[config.mk]
export PLATFORM = ihp-sg13g2
export DESIGN_NAME = des_perm_pipe
export DESIGN_NICKNAME = d
export VERILOG_FILES = /design/src/rtl/des_perm_pipe.sv
export SDC_FILE = /design/constraint.sdc
export NUM_CORES = 1
export LEC_CHECK = 0
export ABC_AREA = 1
export BUFFER_PORTS_ARGS = -buffer_cell sg13g2_buf_2
export CORE_ASPECT_RATIO = 0.7
export CORE_UTILIZATION = 42
export DETAILED_ROUTE_END_ITERATION = 6
export GPL_TIMING_DRIVEN = 0
export HOLD_SLACK_MARGIN = 0.15
export PLACE_DENSITY = 0.76
export SYNTH_ARGS = -nofsm -noshare
export SYNTH_HDL_FRONTEND = slang
export SYNTH_SLANG_ARGS = --single-unit
[constraint.sdc]
create_clock -name clk -period 1.4 [get_ports clk]
set_clock_uncertainty 0.15 [all_clocks]
set_input_delay 0.28 -clock clk [delete_from_list [all_inputs] [get_ports clk]]
set_output_delay 0.28 -clock clk [all_outputs]
set_load 0.005 [all_outputs]
[src/rtl/des_perm_pipe.sv]
// DES initial / final bit permutation over LANES independent 64-bit blocks,
// followed by a PIPE-deep elastic register pipeline with valid/ready flow control.
module des_perm_pipe #(
  parameter int LANES = 1,
  parameter int PIPE  = 1,
  parameter int TAG_W = 4
) (
  input  logic                  clk,
  input  logic                  rst_n,
  input  logic                  in_valid,
  output logic                  in_ready,
  input  logic                  in_mode,
  input  logic                  in_swap,
  input  logic [64*LANES-1:0]   in_data,
  input  logic [TAG_W-1:0]      in_tag,
  output logic                  out_valid,
  input  logic                  out_ready,
  output logic [64*LANES-1:0]   out_data,
  output logic [TAG_W-1:0]      out_tag,
  output logic [31:0]           blk_cnt
);

  localparam int DW = 64 * LANES;

  // Vector bit 63 is DES bit 1, so DES bit n lives at vector index 64-n.
  // IP rows: 58,60,62,64,57,59,61,63 descending by 8 across the row.
  function automatic logic [63:0] des_ip(input logic [63:0] x);
    logic [63:0] y;
    int          src;
    y = '0;
    for (int i = 0; i < 64; i++) begin
      src = (((i / 8) < 4) ? (58 + 2 * (i / 8)) : (57 + 2 * ((i / 8) - 4))) - 8 * (i % 8);
      y[6'(63 - i)] = x[6'(64 - src)];
    end
    return y;
  endfunction

  // IP^-1 rows interleave 40-r+8k (even columns) with 8-r+8k (odd columns).
  function automatic logic [63:0] des_fp(input logic [63:0] x);
    logic [63:0] y;
    int          src;
    y = '0;
    for (int i = 0; i < 64; i++) begin
      src = (((i % 8) % 2 == 1) ? 8 : 40) - (i / 8) + 8 * ((i % 8) / 2);
      y[6'(63 - i)] = x[6'(64 - src)];
    end
    return y;
  endfunction

  logic [DW-1:0]    perm_p0;
  logic [63:0]      lane_p0;
  logic             vld_pn  [PIPE];
  logic [DW-1:0]    data_pn [PIPE];
  logic [TAG_W-1:0] tag_pn  [PIPE];
  logic             src_vld [PIPE];
  logic [DW-1:0]    src_data[PIPE];
  logic [TAG_W-1:0] src_tag [PIPE];
  logic [PIPE:0]    ld;
  logic [31:0]      cnt_q;

  // ---- stage 0: combinational swap + permutation ahead of the first register
  always_comb begin
    perm_p0 = '0;
    lane_p0 = '0;
    for (int k = 0; k < LANES; k++) begin
      lane_p0 = in_data[64*k +: 64];
      if (in_swap) lane_p0 = {lane_p0[31:0], lane_p0[63:32]};
      perm_p0[64*k +: 64] = in_mode ? des_fp(lane_p0) : des_ip(lane_p0);
    end
  end

  // A stage may load when it is empty or its content moves on; ld[PIPE] is the sink.
  always_comb begin
    ld       = '0;
    ld[PIPE] = out_ready;
    for (int i = PIPE - 1; i >= 0; i--) begin
      ld[i] = ~vld_pn[i] | ld[i+1];
    end
  end

  always_comb begin
    src_vld[0]  = in_valid;
    src_data[0] = perm_p0;
    src_tag[0]  = in_tag;
    for (int i = 1; i < PIPE; i++) begin
      src_vld[i]  = vld_pn[i-1];
      src_data[i] = data_pn[i-1];
      src_tag[i]  = tag_pn[i-1];
    end
  end

  // ---- stages 1..PIPE: elastic registers; payload only moves with a valid beat
  always_ff @(posedge clk or negedge rst_n) begin
    if (!rst_n) begin
      for (int i = 0; i < PIPE; i++) begin
        vld_pn[i]  <= 1'b0;
        data_pn[i] <= '0;
        tag_pn[i]  <= '0;
      end
    end else begin
      for (int i = 0; i < PIPE; i++) begin
        if (ld[i]) begin
          vld_pn[i] <= src_vld[i];
          if (src_vld[i]) begin
            data_pn[i] <= src_data[i];
            tag_pn[i]  <= src_tag[i];
          end
        end
      end
    end
  end

  always_ff @(posedge clk or negedge rst_n) begin
    if (!rst_n) begin
      cnt_q <= '0;
    end else if (in_valid && ld[0]) begin
      cnt_q <= cnt_q + 32'd1;
    end
  end

  assign in_ready  = ld[0];
  assign out_valid = vld_pn[PIPE-1];
  assign out_data  = data_pn[PIPE-1];
  assign out_tag   = tag_pn[PIPE-1];
  assign blk_cnt   = cnt_q;

endmodule

[ihp-sg13g2_excerpts/config.mk]
# From ihp-sg13g2/config.mk (excerpt)
# A value set with ?= is a default, which the design's own settings replace.
export DONT_USE_CELLS += \
sg13g2_lgcp_1 \
sg13g2_sighold \
sg13g2_slgcp_1 \
sg13g2_dfrbp_2
export IO_PLACER_V ?= Metal2
export IO_PLACER_H ?= Metal3
export CORE_MARGIN ?= 17.5
export PLACE_DENSITY ?= 0.65
export MIN_ROUTING_LAYER    ?= Metal2
export MAX_ROUTING_LAYER    ?= Metal5
[ihp-sg13g2_excerpts/tech.lef]
# From ihp-sg13g2/lef/sg13g2_tech.lef (excerpt)
LAYER Metal1
  TYPE ROUTING ;
  DIRECTION HORIZONTAL ;
  PITCH 0.42 ;
  WIDTH 0.16 ;
END Metal1
LAYER Metal2
  TYPE ROUTING ;
  DIRECTION VERTICAL ;
  PITCH 0.48 ;
  WIDTH 0.20 ;
END Metal2
LAYER Metal3
  TYPE ROUTING ;
  DIRECTION HORIZONTAL ;
  PITCH 0.42 ;
  WIDTH 0.20 ;
END Metal3
LAYER Metal4
  TYPE ROUTING ;
  DIRECTION VERTICAL ;
  PITCH 0.48 ;
  WIDTH 0.20 ;
END Metal4
LAYER Metal5
  TYPE ROUTING ;
  DIRECTION HORIZONTAL ;
  PITCH 0.42 ;
  WIDTH 0.20 ;
END Metal5
# From ihp-sg13g2/lef/sg13g2_stdcell.lef (excerpt)
SITE CoreSite
  CLASS CORE ;
  SIZE 0.48 BY 3.78 ;
END CoreSite
[ihp-sg13g2_excerpts/setRC.tcl]
# From ihp-sg13g2/setRC.tcl (excerpt)
# kohm/um and pF/um, for estimates until the routed wires are extracted.
set_layer_rc -layer Metal2 -resistance 2.53519E-03 -capacitance 1.69121E-04
set_layer_rc -layer Metal3 -resistance 1.54329E-03 -capacitance 1.82832E-04
set_layer_rc -layer Metal4 -resistance 6.31424E-04 -capacitance 1.66454E-04
set_layer_rc -layer Metal5 -resistance 6.84051E-04 -capacitance 8.57431E-05
set_wire_rc -signal -resistance 2.07259E-03 -capacitance 1.73072E-04
set_wire_rc -clock -resistance 2.48603E-03 -capacitance 1.44812E-04
[ihp-sg13g2_excerpts/cells.lib]
/* Excerpt of the cell library that the flow read, with its values unchanged. Cells: for some kinds
   of gate, the type with the most total area after synthesis of the first run. Some cells of the
   worst setup path after layout of the first run are included. Delay tables are given for some arcs
   of that path, cut to the rows and columns near its slews and loads. The other tables are samples,
   cut to their first index points. Other cells, attributes and tables are omitted. */
/* ihp-sg13g2/lib/sg13g2_stdcell_typ_1p20V_25C.lib */
library (sg13g2_stdcell_typ_1p20V_25C) {
  delay_model : table_lookup;
  capacitive_load_unit (1,pf);
  leakage_power_unit : "1pW";
  time_unit : "1ns";
  voltage_unit : "1V";
  input_threshold_pct_fall : 50;
  input_threshold_pct_rise : 50;
  nom_temperature : 25;
  nom_voltage : 1.2;
  output_threshold_pct_fall : 50;
  output_threshold_pct_rise : 50;
  slew_lower_threshold_pct_fall : 20;
  slew_lower_threshold_pct_rise : 20;
  slew_upper_threshold_pct_fall : 80;
  slew_upper_threshold_pct_rise : 80;
  operating_conditions (sg13g2_stdcell_typ_1p20V_25C) {
    process : 1;
    temperature : 25;
    voltage : 1.2;
  }
  power_lut_template (POWER_7x7ds1) {
    variable_1 : input_transition_time;
    variable_2 : total_output_net_capacitance;
  }
  lu_table_template (TIMING_DELAY_7x7ds1) {
    variable_1 : input_net_transition;
    variable_2 : total_output_net_capacitance;
  }
  power_lut_template (passive_POWER_7x1ds1) {
    variable_1 : input_transition_time;
  }
  cell (sg13g2_buf_1) {
    area : 7.2576;
    cell_leakage_power : 110.317;
    pin (X) {
      direction : "output";
      function : "A";
      internal_power () {
        related_pin : "A";
        rise_power (POWER_7x7ds1) {
          index_1 ("0.0186, 0.0966");
          index_2 ("0.001, 0.0234, 0.039");
          values ( \
            "0.00571442, 0.00612442, 0.00611389", \
            "0.00544305, 0.00577911, 0.00585591" \
          );
        }
      }
    }
    pin (A) {
      direction : "input";
      capacitance : 0.00226339;
      rise_capacitance : 0.00229273;
      fall_capacitance : 0.00223405;
    }
  }
  cell (sg13g2_buf_2) {
    area : 9.072;
    pin (X) {
      direction : "output";
      function : "A";
      timing () {
        related_pin : "A";
        timing_sense : positive_unate;
        timing_type : combinational;
        cell_fall (TIMING_DELAY_7x7ds1) {
          index_1 ("0.0186, 0.0966, 0.174");
          index_2 ("0.001, 0.0468, 0.078");
          values ( \
            "0.0610477, 0.122568, 0.157706", \
            "0.0973287, 0.160149, 0.195372", \
            "0.121182, 0.185907, 0.221283" \
          );
        }
      }
    }
    pin (A) {
      direction : "input";
      capacitance : 0.00261926;
      rise_capacitance : 0.002663;
      fall_capacitance : 0.00257552;
    }
  }
  cell (sg13g2_dfrbpq_1) {
    area : 48.9888;
    cell_leakage_power : 510.516;
    pin (Q) {
      direction : "output";
      function : "IQ";
    }
    pin (CLK) {
      direction : "input";
      capacitance : 0.00276968;
      rise_capacitance : 0.00296935;
      fall_capacitance : 0.00253673;
      internal_power () {
        rise_power (passive_POWER_7x1ds1) {
          index_1 ("0.0186, 0.0966");
          values ( \
            "0.0110468, 0.0106605" \
          );
        }
      }
    }
    pin (D) {
      direction : "input";
      capacitance : 0.00141962;
      rise_capacitance : 0.00140953;
      fall_capacitance : 0.00142972;
    }
    pin (RESET_B) {
      direction : "input";
      capacitance : 0.00508666;
      rise_capacitance : 0.00509659;
      fall_capacitance : 0.00507838;
    }
    ff (IQ,IQN) {
      clear : "RESET_B'";
      clocked_on : "CLK";
      next_state : "D";
    }
  }
  cell (sg13g2_dfrbpq_2) {
    area : 50.8032;
    pin (Q) {
      direction : "output";
      function : "IQ";
      timing () {
        related_pin : "CLK";
        timing_sense : non_unate;
        timing_type : rising_edge;
        cell_fall (TIMING_DELAY_7x7ds1) {
          index_1 ("0.0186, 0.0966");
          index_2 ("0.001, 0.0468");
          values ( \
            "0.166796, 0.229169", \
            "0.204373, 0.266674" \
          );
        }
      }
    }
    pin (CLK) {
      direction : "input";
      capacitance : 0.00277906;
      rise_capacitance : 0.00297907;
      fall_capacitance : 0.00254571;
    }
    pin (D) {
      direction : "input";
      capacitance : 0.00142328;
      rise_capacitance : 0.00141333;
      fall_capacitance : 0.00143324;
    }
    pin (RESET_B) {
      direction : "input";
      capacitance : 0.00513072;
      rise_capacitance : 0.00514108;
      fall_capacitance : 0.00512209;
    }
    ff (IQ,IQN) {
      clear : "RESET_B'";
      clocked_on : "CLK";
      next_state : "D";
    }
  }
  cell (sg13g2_nand2_1) {
    area : 7.2576;
    pin (Y) {
      direction : "output";
      function : "!(A*B)";
      timing () {
        related_pin : "A";
        timing_sense : negative_unate;
        timing_type : combinational;
        cell_rise (TIMING_DELAY_7x7ds1) {
          index_1 ("0.0186, 0.0966");
          index_2 ("0.001, 0.0234");
          values ( \
            "0.022718, 0.0868603", \
            "0.0437056, 0.129513" \
          );
        }
      }
    }
    pin (A) {
      direction : "input";
      capacitance : 0.00288593;
      rise_capacitance : 0.00292764;
      fall_capacitance : 0.00284422;
    }
    pin (B) {
      direction : "input";
      capacitance : 0.00297812;
      rise_capacitance : 0.00309603;
      fall_capacitance : 0.0028602;
    }
  }
  cell (sg13g2_nand2_2) {
    area : 10.8864;
    pin (Y) {
      direction : "output";
      function : "!(A*B)";
      timing () {
        related_pin : "A";
        timing_sense : negative_unate;
        timing_type : combinational;
        cell_rise (TIMING_DELAY_7x7ds1) {
          index_1 ("0.0186, 0.0966");
          index_2 ("0.001, 0.0468, 0.078");
          values ( \
            "0.0204448, 0.0866931, 0.130066", \
            "0.0389719, 0.129352, 0.17423" \
          );
        }
      }
    }
    pin (A) {
      direction : "input";
      capacitance : 0.00559162;
      rise_capacitance : 0.00568422;
      fall_capacitance : 0.00549903;
    }
    pin (B) {
      direction : "input";
      capacitance : 0.00571313;
      rise_capacitance : 0.00595231;
      fall_capacitance : 0.00547395;
    }
  }
  cell (sg13g2_nand4_1) {
    area : 10.8864;
    pin (Y) {
      direction : "output";
      function : "!(A*B*C*D)";
      timing () {
        related_pin : "A";
        timing_sense : negative_unate;
        timing_type : combinational;
        cell_fall (TIMING_DELAY_7x7ds1) {
          index_1 ("0.0186, 0.0966");
          index_2 ("0.001, 0.0234, 0.039");
          values ( \
            "0.0571422, 0.23621, 0.358715", \
            "0.0832838, 0.269501, 0.392465" \
          );
        }
      }
    }
    pin (A) {
      direction : "input";
      capacitance : 0.00287103;
      rise_capacitance : 0.00290247;
      fall_capacitance : 0.00283958;
    }
    pin (B) {
      direction : "input";
      capacitance : 0.00301034;
      rise_capacitance : 0.00310698;
      fall_capacitance : 0.00291369;
    }
    pin (C) {
      direction : "input";
      capacitance : 0.00302907;
      rise_capacitance : 0.00313842;
      fall_capacitance : 0.00291972;
    }
    pin (D) {
      direction : "input";
      capacitance : 0.00299934;
      rise_capacitance : 0.00312127;
      fall_capacitance : 0.00287742;
    }
  }
  cell (sg13g2_nor3_2) {
    area : 16.3296;
    pin (Y) {
      direction : "output";
      function : "!(A+B+C)";
      timing () {
        related_pin : "B";
        timing_sense : negative_unate;
        timing_type : combinational;
        cell_rise (TIMING_DELAY_7x7ds1) {
          index_1 ("0.0186, 0.0966");
          index_2 ("0.001, 0.0468");
          values ( \
            "0.0646975, 0.269395", \
            "0.0892436, 0.298488" \
          );
        }
      }
      timing () {
        related_pin : "C";
        timing_sense : negative_unate;
        timing_type : combinational;
        cell_rise (TIMING_DELAY_7x7ds1) {
          index_1 ("0.0966, 0.174");
          index_2 ("0.001, 0.0468, 0.078");
          values ( \
            "0.0695274, 0.282839, 0.420789", \
            "0.0837911, 0.313448, 0.451341" \
          );
        }
      }
    }
    pin (A) {
      direction : "input";
      capacitance : 0.00575969;
      rise_capacitance : 0.00569391;
      fall_capacitance : 0.00582547;
    }
    pin (B) {
      direction : "input";
      capacitance : 0.0057518;
      rise_capacitance : 0.00575015;
      fall_capacitance : 0.00575344;
    }
    pin (C) {
      direction : "input";
      capacitance : 0.00557185;
      rise_capacitance : 0.00574315;
      fall_capacitance : 0.00540054;
    }
  }
  cell (sg13g2_o21ai_1) {
    area : 9.072;
    cell_leakage_power : 126.64;
    pin (Y) {
      direction : "output";
      function : "!((A1+A2)*B1)";
    }
    pin (A1) {
      direction : "input";
      capacitance : 0.00337155;
      rise_capacitance : 0.00346418;
      fall_capacitance : 0.00327892;
    }
    pin (A2) {
      direction : "input";
      capacitance : 0.0033406;
      rise_capacitance : 0.00352754;
      fall_capacitance : 0.00315366;
    }
    pin (B1) {
      direction : "input";
      capacitance : 0.00320963;
      rise_capacitance : 0.00329962;
      fall_capacitance : 0.00311964;
    }
  }
}
After elaboration in Yosys (flattened, before gate mapping)
Cells that the tools add are included.
{"block": "word_totals", "register_bits": 101, "inputBits": 74, "wordCells": 11}
{"block": "op_classes", "n_addsub": 1, "muxes": 2, "bitwise_logic": 2, "reduce_logical": 2}
{"op": "32-bit two-way mux", "n": 2}
{"op": "32-bit by 1-bit adder with 32-bit output, second input constant", "n": 1}
{"op": "2-bit AND reduction", "n": 1}
{"op": "1-bit logical AND", "n": 1}
{"op": "1-bit inverter", "n": 1}
{"op": "1-bit OR", "n": 1}

Logic depth before layout (Yosys ltp)
Gate-level depths: netlist of the first run.
{"block": "logic_depth", "ltp_word": 3, "ltp_mapped": 10, "mapped_depth_nobuf": 10}

Worst setup path after synthesis of the first run
Ideal clock, no wire load.
{"block": "synth_path", "kind": "in2reg", "from": "input port out_ready", "to": "register cnt_q[16] (netlist: blk_cnt[16])", "setup_time_ns": 0.118, "t_arrival_ns": 1.314, "setup_slack_ns": -0.183, "path_stages": 10, "cell_sequence": "inv_2 nand2_2 nand4_1 nor2_1 nand3_1 nor2b_1 nand4_1 nor3_1 nand3_1 nand2_1"}
{"block": "synth_via", "elab_chain_cells": 2}
{"item": "start, declared", "line_no": "17", "source": "input logic out_ready,"}
{"item": "1-bit OR", "line_no": "77", "source": "ld[i] = ~vld_pn[i] | ld[i+1];"}
{"item": "net in_ready", "line_no": "11", "source": "output logic in_ready,"}
{"item": "1-bit logical AND", "line_no": "116", "source": "end else if (in_valid && ld[0]) begin"}
{"item": "end signal, assigned", "line_no": "117", "source": "cnt_q <= cnt_q + 32'd1;"}
{"item": "end, declared", "line_no": "59", "source": "logic [31:0] cnt_q;"}
The timed path passes the listed nets, and every way through them passes these cells.
A chain may end at the register's enable or synchronous reset.

Worst setup path after layout of the first run
{"block": "layout_path", "from": "register vld_pn (netlist: out_valid)", "to": "register cnt_q[16] (netlist: blk_cnt[16])"}
{"block": "layout_via", "elab_chain_cells": 3}
{"item": "start, declared", "line_no": "52", "source": "logic vld_pn [PIPE];"}
{"item": "start signal, assigned by index", "line_no": "103", "source": "vld_pn[i] <= src_vld[i];"}
{"item": "1-bit inverter", "line_no": "77"}
{"item": "1-bit OR", "line_no": "77"}
{"item": "1-bit logical AND", "line_no": "116"}
No other way between the ends.

Cells and area after synthesis of the first run, for the excerpt's cell types
{"lib_cell": "dfrbpq_1", "n": 61, "area_um2": 2988.3}
{"lib_cell": "buf_1", "n": 49, "area_um2": 355.6}
{"lib_cell": "o21ai_1", "n": 35, "area_um2": 317.5}
{"lib_cell": "nand2_1", "n": 26, "area_um2": 188.7}
{"lib_cell": "nand4_1", "n": 9, "area_um2": 98.0}
{"lib_cell": "nor3_2", "n": 5, "area_um2": 81.6}
{"lib_cell": "nand2_2", "n": 4, "area_um2": 43.5}
{"lib_cell": "types not in the excerpt (19)", "n": 139, "area_um2": 1384.3}
{"lib_cell": "all cells", "n": 328, "area_um2": 5457.6}

Cell delays on the worst setup path of the routed design of the first run
With extracted wires. A load is pins plus wire; the timer also models wire resistance, so a delay can differ from the table's value at that load.
{"block": "layout_path_start", "kind": "reg2reg", "launch_clock_arrival_ns": 0.3278}
{"lib_cell": "dfrbpq_2", "arc": "CLK to Q", "edge_in_out": "rise to fall", "input_wire_delay_ns": 0.0000, "input_transition_ns": 0.0345, "fanout": 3, "output_load_pF": 0.0256, "cell_delay_ns": 0.2075, "out_arrival_ns": 0.5353}
{"lib_cell": "nand2_2", "arc": "A to Y", "edge_in_out": "fall to rise", "input_wire_delay_ns": 0.0007, "input_transition_ns": 0.0517, "fanout": 2, "output_load_pF": 0.0110, "cell_delay_ns": 0.0449, "out_arrival_ns": 0.5809}
{"lib_cell": "nand4_1", "arc": "A to Y", "edge_in_out": "rise to fall", "input_wire_delay_ns": 0.0002, "input_transition_ns": 0.0370, "fanout": 1, "output_load_pF": 0.0054, "cell_delay_ns": 0.0984, "out_arrival_ns": 0.6796}
{"lib_cell": "buf_2", "arc": "A to X", "edge_in_out": "fall to fall", "input_wire_delay_ns": 0.0000, "input_transition_ns": 0.0960, "fanout": 3, "output_load_pF": 0.0219, "cell_delay_ns": 0.1255, "out_arrival_ns": 0.8051}
{"lib_cell": "nor3_2", "arc": "B to Y", "edge_in_out": "fall to rise", "input_wire_delay_ns": 0.0004, "input_transition_ns": 0.0469, "fanout": 2, "output_load_pF": 0.0083, "cell_delay_ns": 0.1063, "out_arrival_ns": 0.9118}
{"lib_cell": "nand4_1", "arc": "A to Y", "edge_in_out": "rise to fall", "input_wire_delay_ns": 0.0001, "input_transition_ns": 0.0912, "fanout": 2, "output_load_pF": 0.0124, "cell_delay_ns": 0.1761, "out_arrival_ns": 1.0880}
{"lib_cell": "nor3_2", "arc": "C to Y", "edge_in_out": "fall to rise", "input_wire_delay_ns": 0.0002, "input_transition_ns": 0.1704, "fanout": 4, "output_load_pF": 0.0269, "cell_delay_ns": 0.2123, "out_arrival_ns": 1.3004}
{"lib_cell": "buf_1", "arc": "A to X", "edge_in_out": "rise to rise", "input_wire_delay_ns": 0.0009, "input_transition_ns": 0.2103, "fanout": 1, "output_load_pF": 0.0068, "cell_delay_ns": 0.1280, "out_arrival_ns": 1.4293}
{"lib_cell": "nand4_1", "arc": "A to Y", "edge_in_out": "rise to fall", "input_wire_delay_ns": 0.0001, "input_transition_ns": 0.0428, "fanout": 1, "output_load_pF": 0.0038, "cell_delay_ns": 0.0881, "out_arrival_ns": 1.5174}
{"lib_cell": "nand2_1", "arc": "A to Y", "edge_in_out": "fall to rise", "input_wire_delay_ns": 0.0000, "input_transition_ns": 0.0830, "fanout": 1, "output_load_pF": 0.0052, "cell_delay_ns": 0.0553, "out_arrival_ns": 1.5728}
{"lib_cell": "nand2_1", "arc": "A to Y", "edge_in_out": "rise to fall", "input_wire_delay_ns": 0.0001, "input_transition_ns": 0.0426, "fanout": 1, "output_load_pF": 0.0021, "cell_delay_ns": 0.0420, "out_arrival_ns": 1.6148}
{"block": "layout_path_end", "t_arrival_ns": 1.6148, "required_time_ns": 1.4631, "setup_slack_ns": -0.1517}

==> results.md, run 1 <==
- Critical path arrival: ~1.6 ns
- CTS tree: built
- Max-cap violations: 0
- Seq cells post-synth: 61
- Endpoints failing setup: 19
- FMAX: ~640 MHz
- Hold Path Class: flip-flop to flip-flop
- Fin area: approximately 0.009 mm2
- Min cycle time layout: between 1.5 and 2 ns
- Worst setup EP type: flip-flop
- Final Cycle Share: 111%
- Clock Tree Buf Depth: 2
- Total core area: around 0.012 mm2
- Ys Warns: 1
- Final Max Tran Viols: 0
- Outcome: complete, but fails checks
- Worst Path Required: ~1.5 ns
- Worst Path Max Fanout: 4
- GRT overflow: 0
- WS Path Type: flip-flop to flip-flop
- Mapped Cells: approximately 330
- Failing checks: fanout limit, setup timing
- Commonest non-fill, non-tap cell in the layout: buf_2
- IO buf count: about 120
- Well-tap cell count: 0
- Vias: ~3200
- Row cnt: 24
- DR iter-0 viols: 189
- Die area: between 0.02 and 0.025 mm2
- Slew HR: between 90% and 100%
- Least-Margin Pin Slew: about 0.23 ns
- PwrDens: 544 mW/mm2
- PnR worst setup slack: -0.152 ns
- Max-fanout violation count: 1
- Final Hold Violating Endpoints: 0
- Register area share after synthesis: a little over half
- Vias per std cell: a little over 5
- Gpl congestion: 0.525
- DP Wirelength: ~11000 um
- Root buf cell: buf_4
- Post-Syn Area: 0.00546 mm2
- RSZ-0062 raised after global routing: yes
- Sink Count: 61
- Setup TNS: -1.64 ns
- Routed Antenna Nets: 0
- Commonest non-fill, non-tap cells in the layout: buf_2, buf_1, dlygate4sd3_1
- Post-Syn Area per Cell: around 17 um2
- Final nets: 705
- Starting Density: roughly 44%
- Layout cell share with drive strength beyond 1: 31.5%
- WL/cell: around 25 um
- Vias in the first global route: 3354
- Clock-pin slew on the worst setup and hold paths: roughly 0.030 ns
- Synth cell types: 26
- Ant diodes: 0
- DR pass1 iterations: 5
- Total power: roughly 5000 uW
- Skew-Pair Late Insertion Delay: roughly 0.33 ns
- Worst Setup Start Kind: flip-flop
- GRT Util Overall: about a tenth
- Largest net degree at the start of global routing: 17
- Dpl cell area: between 0.006 and 0.007 mm2
- Layout area overhead: 65.4%
- Die H: about 130 um
- CTS Buf Count: 17
- Initial antenna violation count: 0
- DRC Markers: 0
- First-pass GRT wire length: around 24000 um
- H-tree levels: 4
- DRT Wirelength: 16400 um
- Max VDD drop: 13.8 mV
- # IOs: 176
- LEAKAGE: 0.287 uW
- Final Core Density: 73.2%
- Die Wd: roughly 170 um
- Fin Hold WS: between 0.1 and 0.15 ns
==> cells in the mapped netlist <==
library cell / number / share of area, %
nor2b_1: 5 / 0.83
nand4_1: 9 / 1.8
nor2_1: 15 / 2.0
a21oi_2: 1 / 0.27
mux2_1: 13 / 4.3
a21o_1: 4 / 0.93
xor2_1: 10 / 2.7
nand2_2: 4 / 0.80
nor4_2: 1 / 0.40
a21oi_1: 14 / 2.3
nand2_1: 26 / 3.5
nand3_1: 7 / 1.2
a22oi_1: 3 / 0.60
buf_1: 49 / 6.5
nor3_1: 5 / 0.83
xnor2_1: 10 / 2.7
nor2b_2: 1 / 0.23
tielo: 1 / 0.13
and2_1: 2 / 0.33
o21ai_1: 35 / 5.8
nor3_2: 5 / 1.5
inv_2: 1 / 0.13
dfrbpq_1: 61 / 55
nor2_2: 1 / 0.20
nand2b_1: 13 / 2.2
inv_1: 32 / 3.2
==> power by group <==
part | total (uW) | internal [uW] | switching, uW
Combinational | 712 | 395 | 317
Sequential | 2700 | 2610 | 94.6
Clock | 1500 | 961 | 537
==> area by class of cell <==
class	count	area [um2]
Timing Repair Buffer	245	2620
Multi-Input combinational cell	184	1990
Buffer	49	405
Clock buffer	29	479
Tie cell	40	290
Sequential cell	61	3020
Inverter	33	207
Fill cell	544	3300
Clock inverter	3	16.3
==> final timing paths <==
check	from	to	slack (ns)	depth (start not counted)
worst max-delay path	out_valid	blk_cnt[16]	-0.15	10
worst min-delay path	out_data[17]	out_data[17]	0.15	2
worst max register to register	out_valid	blk_cnt[16]	-0.15	10
worst min register to register	out_data[17]	out_data[17]	0.15	2
max in group asynchronous	rst_n	blk_cnt[5]	0.57	3
min in group asynchronous	rst_n	out_data[1]	0.21	2
==> routing by layer <==
metal	routed length [um]	vias to the layer above	global-route usage, %
Metal1	-	1664	-
Metal2	9120	1464	25.5
Metal3	6200	119	13.7
Metal4	1070	0	1.25
Metal5	0	-	0
==> state kept, by name (all words and copies together), names as in the netlist <==
name and count:
blk_cnt 32, out_tag 4, out_valid 1, out_data 24
==> stage by stage <==
step	setup WS, ns	std cells
after floorplan	-0.170	367
after global placement	-0.478	485
after detailed placement	-0.549	506
after CTS	-0.131	642
after global routing	-0.262	644
final	-0.152	644
==> worst max-delay path, stage by stage, from the launching register on <==
cell      delay (ns)
dfrbpq_2        0.21
nand2_2         0.04
nand4_1         0.10
buf_2           0.13
nor3_2          0.11
nand4_1         0.18
nor3_2          0.21
buf_1           0.13
nand4_1         0.09
nand2_1         0.06
nand2_1         0.04
==> timing repair <==
item / in CTS / in global routing
hold endpoints to repair: 34 / 0
hold buffers: 56 / 0
setup buffers: 50 / 14
resized for setup: 31 / 27
endpoints found under the setup margin: 43 / 44
pin swaps: 25 / 27
==> cell families (layout without fill, tap and decap cells) <==
group	Yosys count	count (layout)	share of synthesized area, %
DFF	61	61	54.8
AOI/OAI and AO/OA	57	57	9.94
and+or+nand+nor	94	94	15.7
xor gates and xnor gates	20	20	5.32
other	1	40	0.133
buffers and inverters	82	359	9.84
muxes	13	13	4.32
(Power assumes the default switching activity.)
==> run 2, diff against run 1 <==
ABC_AREA = not set   (was 1)
PLACE_DENSITY = 0.75   (was 0.76)
==> results.md, run 2 <==
- Logic pwr share: 15.0% (+0.5 points)
- Initial antenna violation count: 0 (unchanged)
- LEAKAGE: 0.315 uW (+9.7%)
- Row cnt: 24 (unchanged)
- Post-synth top area cell: dfrbpq_1
- Ant diodes: 0 (unchanged)
- Die H: 131 um (+0.31%)
- Setup TNS: 0 ns (+1.64 ns)
- Metal4 routed WL: 306 um (-71%)
- Seq pwr share: 56.7% (+1.7 points)
- First-pass GRT wire length: 22500 um (-7.9%)
- Commonest non-fill, non-tap cells in the layout: buf_2, buf_1, dfrbpq_1
- Commonest non-fill, non-tap cell in the layout: buf_2
- Storage cell area: 0.00300 mm2 (-0.48%)
- Hold Path Cell Cnt: 1 (-1)
- Max-cap violations: 0 (unchanged)
- Starting Density: 44.5% (+0.23 points)
- Final Max Tran Viols: 0 (unchanged)
- DRC Markers: 0 (unchanged)
- Mapped Cells: 294 (-10%)
- Worst Setup Start Kind: input pin
- Least-Margin Pin Slew: 0.241 ns (+0.00646 ns)
- IO buf count: 118 (unchanged)
- Mux contribution to synthesized area: 9.13% (+4.8 points)
- RSZ-0062 raised after global routing: yes
- Failing checks: fanout limit
- Max reg flops: 32 (unchanged)
- Compound-Gate Fraction of Synth Area: 5.53% (-4.4 points)
- Routed Antenna Nets: 0 (unchanged)
- Metal3 WL post-DR: 5670 um (-8.5%)
- Worst setup EP type: flip-flop
- Critical path arrival: 1.43 ns (-0.18 ns)
- Clock-pin slew on the worst setup and hold paths: 0.03 ns (about the same)
- CTS tree: built
- Ys Warns: 1 (unchanged)
- WS Path Type: input pin to flip-flop
- WL/cell: 26.6 um (+4.6%)
- Well-tap cell count: 0 (unchanged)
- Layout cell share with drive strength beyond 1: 29.7% (-1.8 points)
- Total core area: 0.0124 mm2 (+0.35%)
- FMAX: 716 MHz (+11%)
- Top-area cell type share of the netlist area: 54.3% (-0.47 points)
- Worst Path Max Fanout: 2 (-2)
- H-tree levels: 4 (unchanged)
- Post-Syn Area: 0.00550 mm2 (+0.86%)
- DR iter-0 viols: 145 (-23%)
- Max VDD drop: 6.62 mV (-52%)
- DR pass1 iterations: 4 (-1)
- PwrDens: 573 mW/mm2 (+5.3%)
- Dominant synthesized flop cell: dfrbpq_1
- Hold Path Class: flip-flop to flip-flop
- Min-delay src: blk_cnt[27]
- Post-Syn Area per Cell: 18.7 um2 (+13%)
- Endpoints failing setup: 0 (-19)
- Net switching power figure: 924 uW (-2.6%)
- # IOs: 176 (unchanged)
- Fin area: 0.00848 mm2 (-6.0%)
- Largest net degree at the start of global routing: 17 (unchanged)
- Vias per std cell: 5.11 (+1.3%)
- Min cycle time layout: 1.40 ns (-0.155 ns)
- Worst r2r path cells: 6 (-4)
- DP Wirelength: 11000 um (+0.54%)
- Die area: 0.0225 mm2 (+0.66%)
- Fin Hold WS: 0.140 ns (-0.00905 ns)
- Largest family of logic cells by synthesized area: simple AND/OR/NAND/NOR gates
- Die Wd: 172 um (+0.34%)
- Final nets: 631 (-10%)
- Final Hold Violating Endpoints: 0 (unchanged)
- Final Cycle Share: 99.8% (-11 points)
- GRT Util Overall: 9.06% (-0.73 points)
- XOR/XNOR Fraction of Synth Area: 8.44% (+3.1 points)
- DRT Wirelength: 14800 um (-9.4%)
- Reg2Reg Launch Point: blk_cnt[2]
- Fillers: 567 (+4.2%)
- Outcome: complete, but fails checks
- Skew-Pair Late Insertion Delay: 0.33 ns (about the same)
- Sink Count: 61 (unchanged)
- Worst Path Required: 1.43 ns (-0.03 ns)
- Register area share after synthesis: 54.3% (-0.47 points)
- Multi-input logic area: 0.00213 mm2 (+6.6%)
- Seq cells post-synth: 61 (unchanged)
- Root buf cell: buf_4
- Int Pwr: 3940 uW (-0.63%)
- Synth cell types: 28 (+7.7%)
- Synth cell count leaders: dfrbpq_1, buf_1, xnor2_1
- Clock power share: 28.3% (-2.2 points)
- Reg2reg end: blk_cnt[19]
- Vias: 2851 (-12%)
- R2R setup slack: 0.07 ns (+0.22 ns)
- Layout area overhead: 54.1%
- Wl on Metal2: 8860 um (-2.8%)
- Simple-gate area share of the yosys netlist: 14.7% (-1.0 points)
- Gpl congestion: 0.547 (+4.3%)
- Switch share: 19.0% (-0.31 points)
- CTS Buf Count: 17 (unchanged)
- Count leader, synth: dfrbpq_1
- Vias in the first global route: 2978 (-11%)
- Synth top area cells: dfrbpq_1, buf_1, xnor2_1
- Max-fanout violation count: 1 (unchanged)
- Clock Tree Buf Depth: 2 (unchanged)
- GRT overflow: 0 (unchanged)
- Hold endpoint: blk_cnt[27]
- Slew HR: 90.4% (-0.26 points)
- Dpl cell area: 0.00701 mm2 (+0.26%)
## run 2: repair_timing
item / in CTS / in global routing
setup buffers: 5 / 10
cloned: 0 / 0
endpoints found under the hold margin: 29 / 0
setup endpoints to repair: 27 / 32
pin swaps: 4 / 14
resized for setup: 10 / 14
hold buffers: 51 / 0
## run 2: metrics by stage
stage / power, uW / util, % / std cells / setup WS, ns
2_1_floorplan: 3000 / - / 333 / 0.0170
3_3_place_gp: 3300 / 55.5 / 451 / -0.266
3_5_place_dp: 3330 / 56.7 / 472 / -0.323
4_1_cts: 4820 / 67.7 / 548 / 0.00195
5_1_grt: 5050 / 68.6 / 558 / -0.0327
6_report: 4860 / 68.6 / 558 / 0.00343
## run 2: cell families after synthesis
logic type	count (synthesis)
mux	20
buf+inv	62
xor+xnor	32
compound gates	30
simple gates	88
flops	61
other cells	1
## run 2: critical path: stages
cell and delay, ns:
dlygate4sd3_1 0.35, buf_2 0.08, mux2_1 0.09, dlygate4sd3_1 0.38, nand2_1 0.11, o21ai_1 0.14
## run 2: layout make-up
| cell class | instances | area share, % |
|---|---|---|
| sequential | 61 | 35.4 |
| timing repair buffer | 205 | 26.2 |
| multi-input combinational | 170 | 25.1 |
| clock buffer | 17 | 4.62 |
| buffer | 51 | 4.41 |
| tie | 40 | 3.42 |
| inverter | 11 | 0.706 |
| clock inverter | 3 | 0.193 |
## run 2: power by group through the flow
stage / Sequential (uW) / Clock (uW) / Combinational (uW)
floorplan: 2760 / 0 / 238
global placement: 2770 / 0 / 536
detailed placement: 2770 / 0 / 559
CTS: 2760 / 1390 / 674
global route: 2780 / 1480 / 793
finish: 2760 / 1380 / 727
## run 2: worst max path at each step
| stage | startpoint | slack [ns] | cells after the start | endpoint |
|---|---|---|---|---|
| 2_1_floorplan | in_swap | 0.02 | 4 | out_data[13] |
| 3_3_place_gp | blk_cnt[2] | -0.27 | 5 | blk_cnt[30] |
| 3_5_place_dp | blk_cnt[2] | -0.32 | 5 | blk_cnt[30] |
| 4_1_cts | blk_cnt[6] | 0.002 | 7 | blk_cnt[27] |
| 5_1_grt | blk_cnt[2] | -0.03 | 7 | blk_cnt[30] |
| 6_report | in_data[15] | 0.003 | 6 | out_data[3] |
## run 2: metal layers
metal	GRT usage, %	vias up	part of all wire (%)
Metal5	0	-	0.013
Metal4	0.0984	2	2.1
Metal3	12.9	63	38
Metal2	24.4	1281	60
Metal1	-	1505	-
